`config.mk`:
```
export PLATFORM = asap7
export DESIGN_NAME = branch_predictor_bht
export DESIGN_NICKNAME = d
export VERILOG_FILES = /design/src/rtl/branch_predictor_bht.sv
export SDC_FILE = /design/constraint.sdc
export NUM_CORES = 1
export LEC_CHECK = 0
export BUFFER_PORTS_ARGS = -buffer_cell BUFx2_ASAP7_75t_R
export CAP_MARGIN = 40
export CORE_MARGIN = 0.75
export CORE_UTILIZATION = 45
export CORNER = WC
export CTS_BUF_LIST = BUFx8_ASAP7_75t_R
export CTS_CLUSTER_SIZE = 40
export DETAILED_ROUTE_END_ITERATION = 10
export GPL_TIMING_DRIVEN = 0
export HOLD_SLACK_MARGIN = 15.0
export PLACE_DENSITY_LB_ADDON = 0.08
export SLEW_MARGIN = 20
export SYNTH_ARGS = -nofsm -noshare
export SYNTH_HDL_FRONTEND = slang
export SYNTH_SLANG_ARGS = --single-unit
```
`constraint.sdc`:
```
# times in ps, capacitances in fF
create_clock -name clk -period 770 [get_ports clk]
set_clock_uncertainty 15 [all_clocks]
set_input_delay 77 -clock clk [delete_from_list [all_inputs] [get_ports clk]]
set_output_delay 77 -clock clk [all_outputs]
set_load 5 [all_outputs]
```
`src/rtl/branch_predictor_bht.sv`:
```
// ---------------------------------------------------------------------------
// branch_predictor_bht
//   Branch history table of 2-bit saturating counters indexed by PC[IDX_W+1:2].
//   Gives a zero-latency taken prediction to fetch, trains from the resolved
//   execute-stage outcome, runs a multi-cycle table clear, and keeps
//   saturating branch / mispredict counters.
//
// Ports
//   clk, rst_n           core clock, async active-low reset
//   lkp_vld, lkp_pc      lookup request from fetch
//   br_pred              predicted taken (combinational from table state)
//   upd_vld, upd_pc      resolved conditional branch from execute
//   upd_taken, upd_flush actual outcome / mispredict flag
//   clr_req              one-cycle pulse requesting a full table clear
//   clr_busy             clear sweep in progress
//   br_cnt, mis_cnt      resolved-branch and mispredict counters
// ---------------------------------------------------------------------------
module branch_predictor_bht #(
    parameter int IDX_W = 6,
    parameter int PC_W  = 32,
    parameter int CNT_W = 32
) (
    input  logic             clk,
    input  logic             rst_n,
    input  logic             lkp_vld,
    input  logic [PC_W-1:0]  lkp_pc,
    output logic             br_pred,
    input  logic             upd_vld,
    input  logic [PC_W-1:0]  upd_pc,
    input  logic             upd_taken,
    input  logic             upd_flush,
    input  logic             clr_req,
    output logic             clr_busy,
    output logic [CNT_W-1:0] br_cnt,
    output logic [CNT_W-1:0] mis_cnt
);

    localparam int DEPTH = 1 << IDX_W;

    typedef enum logic {IDLE, CLEAR} state_t;

    state_t           state, state_nxt;
    logic [IDX_W:0]   clr_ptr, clr_ptr_nxt;   // MSB set = sweep finished
    logic [1:0]       tbl [DEPTH];

    logic [IDX_W-1:0] lkp_idx, upd_idx;
    logic [1:0]       upd_cur, upd_nxt;
    logic             upd_en;

    // Only the word-index bits of the PCs select an entry.
    logic unused_pc_bits;
    assign unused_pc_bits = ^{lkp_pc[PC_W-1:IDX_W+2], lkp_pc[1:0],
                              upd_pc[PC_W-1:IDX_W+2], upd_pc[1:0]};

    assign lkp_idx  = lkp_pc[IDX_W+1:2];
    assign upd_idx  = upd_pc[IDX_W+1:2];
    assign clr_busy = (state == CLEAR);

    // No forwarding: a same-cycle update to the looked-up entry is not seen.
    assign br_pred = lkp_vld & ~clr_busy & tbl[lkp_idx][1];

    // A clear request in the same IDLE cycle wins over the table update.
    assign upd_en  = upd_vld & (state == IDLE) & ~clr_req;
    assign upd_cur = tbl[upd_idx];

    always_comb begin
        upd_nxt = upd_cur;
        if (upd_taken) begin
            if (upd_cur != 2'b11) upd_nxt = upd_cur + 2'd1;
        end else begin
            if (upd_cur != 2'b00) upd_nxt = upd_cur - 2'd1;
        end
    end

    // Clear FSM: next state / pointer
    always_comb begin
        state_nxt   = state;
        clr_ptr_nxt = clr_ptr;
        case (state)
            IDLE: begin
                if (clr_req) begin
                    state_nxt   = CLEAR;
                    clr_ptr_nxt = '0;
                end
            end
            CLEAR: begin
                clr_ptr_nxt = clr_ptr + 1'b1;
                // Leave once the last entry is being written this cycle.
                if (clr_ptr_nxt[IDX_W]) state_nxt = IDLE;
            end
            default: state_nxt = IDLE;
        endcase
    end

    always_ff @(posedge clk or negedge rst_n) begin
        if (!rst_n) begin
            state   <= IDLE;
            clr_ptr <= '0;
        end else begin
            state   <= state_nxt;
            clr_ptr <= clr_ptr_nxt;
        end
    end

    always_ff @(posedge clk or negedge rst_n) begin
        if (!rst_n) begin
            for (int i = 0; i < DEPTH; i++) tbl[i] <= 2'b01;
        end else if (state == CLEAR) begin
            tbl[clr_ptr[IDX_W-1:0]] <= 2'b01;
        end else if (upd_en) begin
            tbl[upd_idx] <= upd_nxt;
        end
    end

    // Counters run regardless of clear state and stick at all-ones.
    always_ff @(posedge clk or negedge rst_n) begin
        if (!rst_n) begin
            br_cnt  <= '0;
            mis_cnt <= '0;
        end else begin
            if (upd_vld && !(&br_cnt))
                br_cnt <= br_cnt + CNT_W'(1);
            if (upd_vld && upd_flush && !(&mis_cnt))
                mis_cnt <= mis_cnt + CNT_W'(1);
        end
    end

endmodule

```
# Word-level counts from Yosys, hierarchy flattened
# Index checks and enable logic that the tools add are counted.
# totals
register_bits	200
in_bits	71
out_inout_bits	66
wordCells	124
# op_classes
n_addsub	5
n_lt_le_gt_ge	5
n_eq_ne	2
muxes	21
bitwise_logic	12
n_reduce_logical	11
# op_table
cell	n
$mux 128	2
$bwmux 128	1
$add 32x1->32 const B	2
$and 64x64->64	1
$not 64->64	1
$or 64x64->64	1
$reduce_and 32->1	2
$bmux 2 s6	2
$demux 2 s6	2
$ge 7x7->1 const B	3
$not 6->7	3
$mux 2	9
$lt 7x1->1 const B	2
$pmux 7 s2	1
$add 7x1->7 const B	1
$mux 7	1
$logic_and 1x1->1	5
$and 1x1->1	4
$ne 2x2->1 const B	2
$reduce_bool 2->1	2
$add 2x1->2 const B	1
$logic_not 1->1	2
$mux 1	2
$not 1->1	2
other kinds (2)	2

# Depth between registers and ports, before layout
# Gate-level depths: netlist (run 1).
# logic_depth
word_depth	10
ltp_mapped	11
ltp_nobuf	8

# Worst setup path after synthesis (run 1)
# Ideal clock, no wire load.
# synth_timing
kind	register -> register
start	register br_cnt[15]
end	register br_cnt[21]
setup_ps	39.9
arrival_time_ps	582.1
required_time_ps	715.1
setup_slack_ps	133.0
path_stages_with_launch	10
n_path_buf	1
synth_period_minus_slack_ps	637.0
path_cell_list	DFFASRHQNx1 OR5x2 OR4x1 OR5x1 OAI21x1 OR4x1 BUFx6f OR3x1 OR2x2 XNOR2x1
# synth_between
elab_chain_cells	3
word_cells_on_any_way	4
cone_classes	add/sub: 1; reduce/logical: 3
# synth_lines
item	line_no	source
start, declared	34	output logic [CNT_W-1:0] br_cnt,
start signal, assigned	122	br_cnt <= br_cnt + CNT_W'(1);
branches (longest 3 deep; another with $add 32x1->32)	n/a	
# Several ways; the timed one is not identified.
# A chain may end at the register's enable or synchronous reset.

# Worst setup path after layout (run 1)
# Same ends and word-level chain as after synthesis.

==> results.yml, run 1 <==
run_status:
  status: "complete, no violations"
route:
  antenna_left: 0
  drt-total-wl_mm: 5.480
  drt-vias-per-instance: 8.134
  drt-m2-wl_mm: 1.986
  drt_first_pass_iters: 4
  wl_m4_um: 785
  drcViolationCount: 0
  vias: 14770
  avgRoutedWirePerCell_um: 3.018
  route.m3.wl_mm: 2.582
  drt_iter0_drc: 441
worst_setup_path:
  crit_fanout: 10
  cpMostUsedCell: "OR4x1"
  r2r_setup_slack_ps: 85
  worstSetupEndpoint: "br_cnt[21]"
  start_kind: "flip-flop"
  critical_path.startpoint: "br_cnt[15]"
  crit_chain: "OR5x2 > OR4x1 > OR5x1 > OAI21x1 > OR4x1 > BUFx6f > OR3x1 > OR2x2 > XNOR2x1"
  crit_arrival_ps: 741
  reg2reg_depth: 9
  regToRegEndpoint: "br_cnt[21]"
  slowest_delay_ps: 121
  critPathKind: "flip-flop to flip-flop"
  r2r-start: "br_cnt[15]"
  critPathRequiredTime_ps: 826
  cpMaxStageDelayCell: "DFFASRHQNx1"
  end_kind: "flip-flop"
cells_and_area:
  drive_gt1_frac: 0.3603
  multi_input_area_um2: 91.18
  fillCellCount: 2214
  synthToLayoutAreaGrowth_pct: 14.56
  seq_area_um2: 75.82
  antenna_cells: 0
  postLayoutCellArea_um2: 208.5
  fin_nets: 1726
logic_synthesis:
  synth_area_um2: 182.0
  ys.flop_type: "DFFASRHQNx1"
  yosys_register_bits: 200
  synth_common_cells: "200 x DFFASRHQNx1, 195 x INVx1, 142 x NAND2x1"
  ys_warn_count: 1
  synth_most_common_cell: "DFFASRHQNx1"
  syn_inst: 1351
  async_flop_share: 1.000
  synth_top_area_share: 0.4166
  synth_cell_types: 42
  ys_seq_area_frac: 0.4166
  synth_xor_area_frac: 0.04246
  synth_comb_area_leader: "compound AO/OA/AOI/OAI gates"
  synthAdderAreaFrac: 0.001442
  synth-compound-area-share: 0.2444
  synth.area.top_cells: "DFFASRHQNx1 42%, OA21x2 7.3%, OA211x2 7.1%"
  syn_area_per_cell_um2: 0.1347
  synth_simple_gate_area_frac: 0.2127
  synth_area_leader_cell: "DFFASRHQNx1"
timing:
  whs_ps: 25.34
  post-route-period-util: 0.8894
  maxSlewViolCount: 0
  rsz0062_at_grt: "false"
  period_needed_ps: 684.8
  final_hold_viol_count: 0
  fmax_mhz: 1460
  worstMarginPinSlew_ps: 233.4
  relSlewSlack: 0.2705
  finalSetupViolations: 0
clocking:
  clock-sinks: 200
  clk_latency_ps: 103
  cts_buffer_depth: 2
  clkTransAtPathRegs_ps: 31
  h-tree-depth: 4
  cts_tree: "built"
  root_buffer: "BUFx8"
  cts_inserted_buffers: 17
  cts_setup_buffers: 0
floorplanning:
  start_util: 0.4535
  die_height_um: 21.61
  rows: 74
  die_width_um: 21.61
  core-area_um2: 401.4
  die-area_um2: 467.0
  io_pins: 137
place:
  numPortBuffers: 77
  gp_congestion: 0.6313
  place_area_um2: 202.4
  dpl.hpwl_mm: 3.832
power:
  power.density_nw_per_um2: 4247
  power_uw: 885.4
  vdd_ir_drop_max_mv: 1.601
  p_leak_nw: 2282
grt:
  grt_pass1_wl_mm: 7.863
  m3_usage: 0.2771
  grt-busiest-layer: "M2"
  grt.m4_usage: 0.05208
  grt.overflow.total: 0
  grt_use_total: 0.1440
  grtUsagem2: 0.3506
  grt_max_degree: 53
  grt_pass1_vias: 12670
hold_path:
  hold_class: "primary input to flip-flop"
job:
  drv_cap: 0
[power by group]
part | switching (mW) | internal (mW)
Sequential | 0.0525 | 0.287
Combinational | 0.207 | 0.169
Clock | 0.0988 | 0.0695
[metrics by stage]
stage / setup WS, ps / cells / utilization / setup TNS, ps
final: 85.16 / 1816 / 0.5195 / 0
after detailed placement: 80.18 / 1779 / 0.5042 / 0
after CTS: 83.63 / 1816 / 0.5195 / 0
after global routing: 63.13 / 1816 / 0.5195 / 0
after floorplan: 133.0 / 1550 / - / 0
after global placement: -272.6 / 1775 / 0.4999 / -23093
[logic make-up (layout without fill, tap and decap cells)]
| kind of cell | count (synthesis) | after routing |
|---|---|---|
| flip-flops | 200 | 200 |
| AO/OA/AOI/OAI | 409 | 409 |
| AND/OR/NAND/NOR | 428 | 428 |
| adder cells (fa/ha/maj) | 2 | 2 |
| XOR/XNOR | 48 | 48 |
| other | 1 | 200 |
| buffers and inverters | 263 | 381 |
[routing by layer]
metal	vias to the layer above	part of all wire
M1	5035	-
M2	8306	0.36
M3	1254	0.47
M4	168	0.14
M5	8	0.022
M6	0	0.0011
M7	-	0
[timing repair]
item                                   CTS  global route
endpoints found under the hold margin   31             0
hold buffers                             5             0
gates resized for setup                  0             0
[how the worst min path moves through the flow]
stage                            from     endpoint  slack, ps  cells past startpoint
final                         clr_req     clr_busy         25                      3
after global routing          clr_req     clr_busy         19                      3
after CTS                     clr_req     clr_busy         19                      3
after detailed placement  mis_cnt[31]  mis_cnt[31]         71                      1
after global placement    mis_cnt[31]  mis_cnt[31]         72                      1
after floorplan                 rst_n       tbl[0]         19                      0
[worst max-delay path: cells and delay by family (launching register included)]
kind / cells / cell delay (ps)
buf+inv: 1 / 32
flops: 1 / 121
simple gates: 6 / 377
compound gates: 1 / 75
xor+xnor: 1 / 31
[sequential cells by signal, summed over array words and instances, names as in the netlist]
signal    flops
clr_busy      1
br_cnt       32
clr_ptr       7
mis_cnt      32
tbl         128
[area by class of cell]
type	instances	share of cell area
clock inverters	15	0.01336
plain buffers	67	0.03056
inverters	196	0.04119
flip-flops and latches	200	0.3636
well taps	148	0.02070
repair buffers	86	0.03699
multi-input cells	887	0.4373
tie cells	200	0.04196
clock buffers	17	0.01427
[layout by cell type (no fill, tap or decap), types with 4 or more instances in the layout]
| cell | instances |
|---|---|
| BUFx2 | 126 |
| NOR2x1 | 23 |
| OA22x2 | 6 |
| OR4x1 | 30 |
| OAI22x1 | 9 |
| OAI21x1 | 24 |
| INVx1 | 196 |
| OA33x2 | 14 |
| OR3x1 | 84 |
| NAND3x1 | 4 |
| TIEHIx1 | 200 |
| OR5x1 | 5 |
| AND3x1 | 34 |
| DFFASRHQNx1 | 200 |
| AND2x2 | 43 |
| OA211x2 | 111 |
| BUFx6f | 16 |
| OR2x2 | 54 |
| BUFx8 | 18 |
| XNOR2x2 | 44 |
| OA21x2 | 130 |
| NAND2x1 | 142 |
| AO32x1 | 11 |
| AO21x1 | 90 |
(Power assumes the default switching activity.)
==> run 2: changes to the inputs <==
Settings changed: PLACE_DENSITY set to 0.64, PLACE_DENSITY_LB_ADDON 0.08 to unset.
==> run 2 against run 1 <==
Cell count down 0.11%. Die area unchanged. Global-route usage down 0.63 points. Highest routed layer unchanged.
==> results.yml, run 2 (synthesized netlist as in run 1, its figures left out) <==
run_status:
  status: "complete, no violations"
place:
  dpl.hpwl_mm: 3.747
  numPortBuffers: 77
  pre_cts_slack_ps: 87.30
  gp_congestion: 0.6484
cells_and_area:
  fillCellCount: 2193
  fin_nets: 1724
  drive_gt1_frac: 0.3601
  top_register: "tbl"
  layout_common_cells: "200 x DFFASRHQNx1, 200 x TIEHIx1, 195 x INVx1, 142 x NAND2x1, 130 x OA21x2"
  reg.largest.list: "tbl x128, br_cnt x32, mis_cnt x32"
  fin_util: 0.5195
  synthToLayoutAreaGrowth_pct: 14.56
  largest_reg_flops: 128
  antenna_cells: 0
clocking:
  cts_resized: 0
  h-tree-depth: 4
  clkTransAtPathRegs_ps: 31
  clock-sinks: 200
  cts_inserted_buffers: 17
  postCtsHoldBufs: 3
  cts_buffer_depth: 2
  cts_setup_buffers: 0
  clk_latency_ps: 101
  root_buffer: "BUFx8"
  cts_tree: "built"
floorplanning:
  core-area_um2: 401.4
  die-area_um2: 467.0
  die_width_um: 21.61
  die_height_um: 21.61
  rows: 74
  start_util: 0.4535
  io_pins: 137
power:
  vdd_ir_drop_max_mv: 1.625
  power.density_nw_per_um2: 4230
  p_leak_nw: 2282
timing:
  relSlewSlack: 0.4235
  fmax_mhz: 1455
  worstMarginPinSlew_ps: 184.5
  period_needed_ps: 687.5
  final_hold_viol_count: 0
  layout_setup_ws_ps: 82.51
  post-route-period-util: 0.8928
  rsz0062_at_grt: "false"
  finalSetupViolations: 0
  maxSlewViolCount: 0
route:
  drt-vias-per-instance: 8.043
  drcViolationCount: 0
  vias: 14590
  drt_iter0_drc: 340
  drt_first_pass_iters: 4
  drt-total-wl_mm: 5.319
  antenna_left: 0
  avgRoutedWirePerCell_um: 2.932
worst_setup_path:
  r2r_setup_slack_ps: 83
  crit_arrival_ps: 741
  start_kind: "flip-flop"
  critPathRequiredTime_ps: 823
  critPathKind: "flip-flop to flip-flop"
  crit_fanout: 10
  end_kind: "flip-flop"
grt:
  grt_pass1_vias: 12430
  grt.overflow.total: 0
  grt_use_total: 0.1376
  grt_max_degree: 52
  grt_pass1_wl_mm: 7.588
hold_path:
  hold_class: "primary input to async pin"
job:
  drv_cap: 0
-- run 2: final timing paths --
path,from,to,cells after the start
worst max-delay path,br_cnt[15],br_cnt[21],9
worst min-delay path,rst_n,tbl[85],3
worst max register to register,br_cnt[15],br_cnt[21],9
worst min register to register,br_cnt[31],br_cnt[31],1
max in group asynchronous,rst_n,tbl[62],4
min in group clk,clr_req,clr_ptr[6],4
-- run 2: critical path, stage by stage (launching register included) --
cell and delay [ps]:
DFFASRHQNx1 121, OR5x2 101, OR4x1 66, OR5x1 92
OAI21x1 74, OR4x1 52, BUFx6f 32, OR3x1 33
OR2x2 35, XNOR2x1 31
-- run 2: where the power goes --
group,internal [mW],switching (mW)
registers,0.287,0.0513
clock network,0.0694,0.0991
logic,0.169,0.204
-- run 2: metal layers --
metal  track usage  part of all wire  vias to the layer above  routed length, um
M1               -                 -                     5031                  -
M2          0.3306              0.35                     8078               1847
M3          0.2683              0.47                     1331               2523
M4         0.05090              0.15                      144                823
M5         0.02694             0.023                        6                122
M6               0           0.00019                        0                  1
M7               0                 0                        -                  0
-- run 2: layout make-up --
type                       instances  area, um^2  share of cell area
multi-input combinational        887       91.18              0.4373
sequential                       200       75.82              0.3636
tie                              200       8.748             0.04196
inverter                         196       8.588             0.04119
timing repair buffer              84       7.684             0.03685
buffer                            67       6.371             0.03056
tap                              148       4.316             0.02070
clock buffer                      17       2.974             0.01426
clock inverter                    15       2.829             0.01357
-- run 2: per-stage QoR --
step                hold slack, ps  total power, mW  setup TNS [ps]  cells  area, um^2
global route                 18.58           0.9066               0   1814       208.5
detailed placement           66.61           0.7119               0   1779       202.5
finish                       20.38           0.8821               0   1814       208.5
CTS                          19.41           0.8773               0   1814       208.5
floorplan                    19.16           0.6257               0   1550       190.7
global placement             71.40           0.7084          -20977   1775       200.6
==> run 3: changes to the inputs <==
Settings changed: CORE_ASPECT_RATIO set to 0.9, CORE_MARGIN 0.75 to 0.5.
==> run 3 against run 2 <==
Maximum frequency is 0.90% higher. Combinational power is 1% higher. Cell area is 0.42% lower. Hold slack better by 4.0 ps. Cell count is 0.39% lower. Clock power hardly changed. Count of clock-buffer cells in the layout is 2 higher. Highest routed layer unchanged.
==> results.yml, run 3 (synthesized netlist as in run 1, its figures left out) <==
worst_setup_path:
  critPathRequiredTime_ps: 678
  critPathKind: "flip-flop to output port"
  cp_num_buf_inv: 2
  r2r_setup_slack_ps: 90
  cpMostUsedCell: "OA211x2"
  cpMaxStageDelayCell: "DFFASRHQNx1"
  crit_fanout: 3
  crit_arrival_ps: 589
  start_kind: "flip-flop"
  path_delay_family: "compound AO/OA/AOI/OAI gates"
  end_kind: "output port"
  slowest_delay_ps: 115
  crit_chain: "NAND2x1 > OA211x2 > OR3x1 > AO21x1 > AO21x1 > OA211x2 > OA211x2 > BUFx2 > BUFx2"
timing:
  period_needed_ps: 681.4
  finalSetupViolations: 0
  rsz0062_at_grt: "false"
  worstMarginPinSlew_ps: 188.5
  fmax_mhz: 1468
  relSlewSlack: 0.4109
  final_hold_viol_count: 0
  post-route-period-util: 0.8849
  maxSlewViolCount: 0
  whs_ps: 24.33
hold_path:
  hold_class: "primary input to flip-flop"
job:
  drv_cap: 0
floorplanning:
  die-area_um2: 445.7
  die_width_um: 22.20
  io_pins: 137
  die_height_um: 20.08
  start_util: 0.4561
  core-area_um2: 399.1
  rows: 70
route:
  wl_m4_um: 896
  drcViolationCount: 0
  avgRoutedWirePerCell_um: 3.000
  antenna_left: 0
  drt-m2-wl_mm: 1.897
  drt_first_pass_iters: 8
  route.m3.wl_mm: 2.477
  vias: 14820
  drt-total-wl_mm: 5.421
  drt-vias-per-instance: 8.200
  drt_iter0_drc: 384
cells_and_area:
  fin_util: 0.5203
  reg.largest.list: "tbl x128, br_cnt x32, mis_cnt x32"
  layout_common_cells: "200 x DFFASRHQNx1, 200 x TIEHIx1, 195 x INVx1, 142 x NAND2x1, 130 x OA21x2"
  top_register: "tbl"
  fillCellCount: 2158
  fin_nets: 1725
  drive_gt1_frac: 0.3605
  synthToLayoutAreaGrowth_pct: 14.08
  largest_reg_flops: 128
  antenna_cells: 0
place:
  numPortBuffers: 77
  gp_congestion: 0.6676
  dpl.hpwl_mm: 3.724
clocking:
  cts_buffer_depth: 2
  h-tree-depth: 4
  cts_setup_buffers: 0
  cts_inserted_buffers: 17
  clock-sinks: 200
  root_buffer: "BUFx8"
  clkTransAtPathRegs_ps: 31
  cts_tree: "built"
  clk_latency_ps: 101
power:
  vdd_ir_drop_max_mv: 1.764
  power_uw: 886.3
  p_leak_nw: 2285
  power.density_nw_per_um2: 4269
grt:
  grt_pass1_vias: 12610
  grt_pass1_wl_mm: 7.712
  grt.overflow.total: 0
  grt_max_degree: 55
  grt_use_total: 0.1466
run_status:
  status: "complete, no violations"
[run 3: cell count changes in the layout (fill, tap and decap cells not counted), sizes merged]
cell,previous run,this run
BUF,168,171
CKINVDC,6,2
INV,205,207
[run 3: final timing paths]
path,startpoint,end,cells past startpoint
max reg2reg,br_cnt[15],br_cnt[30],8
max in group asynchronous,rst_n,tbl[46],6
min,clr_req,clr_ptr[6],4
max,tbl[67],br_pred,9
min in group asynchronous,rst_n,tbl[83],4
min reg2reg,mis_cnt[31],mis_cnt[31],1
[run 3: routing by layer]
| metal | global-route usage | share of wire | vias up |
|---|---|---|---|
| M7 | 0 | 0 | - |
| M2 | 0.3621 | 0.35 | 8226 |
| M6 | 0 | 0.0011 | 0 |
| M4 | 0.06481 | 0.17 | 184 |
| M3 | 0.2716 | 0.46 | 1369 |
| M5 | 0.02813 | 0.027 | 6 |
| M1 | - | - | 5033 |
[run 3: power by group]
group / switching [mW] / internal, mW / total (mW)
clock network: 0.0948 / 0.0739 / 0.169
registers: 0.0507 / 0.287 / 0.338
logic: 0.209 / 0.169 / 0.379
[run 3: cell type report]
cell class,count,area (um^2),area share
Sequential cell,200,75.82,0.3651
Tie cell,200,8.748,0.04213
Buffer,67,6.371,0.03069
Inverter,196,8.588,0.04136
Multi-Input combinational cell,887,91.18,0.4392
Clock inverter,13,1.764,0.008497
Clock buffer,19,3.324,0.01601
Tap cell,140,4.082,0.01966
Timing Repair Buffer,85,7.757,0.03736
[run 3: worst reg2reg max path, stage by stage (launching register included)]
cell	delay, ps
DFFASRHQNx1	119
OR5x2	101
OR4x1	67
OR5x1	92
OAI21x1	75
OR2x2	68
OR3x1	43
OR2x2	37
XNOR2x1	31
[run 3: through the flow]
| stage | instance area, um^2 | worst slack, ps | setup TNS (ps) | std cells |
|---|---|---|---|---|
| after floorplan | 190.7 | 133.0 | 0 | 1550 |
| after global placement | 200.4 | -252.7 | -19214 | 1767 |
| after detailed placement | 202.3 | 69.76 | 0 | 1771 |
| after CTS | 207.6 | 88.71 | 0 | 1807 |
| after global routing | 207.6 | 70.02 | 0 | 1807 |
| final | 207.6 | 88.64 | 0 | 1807 |
[run 3: repair_timing]
| action | 4_1_cts | 5_1_grt |
|---|---|---|
| hold buffers | 4 | 0 |
| hold endpoints to repair | 59 | 0 |
| resized for setup | 0 | 0 |
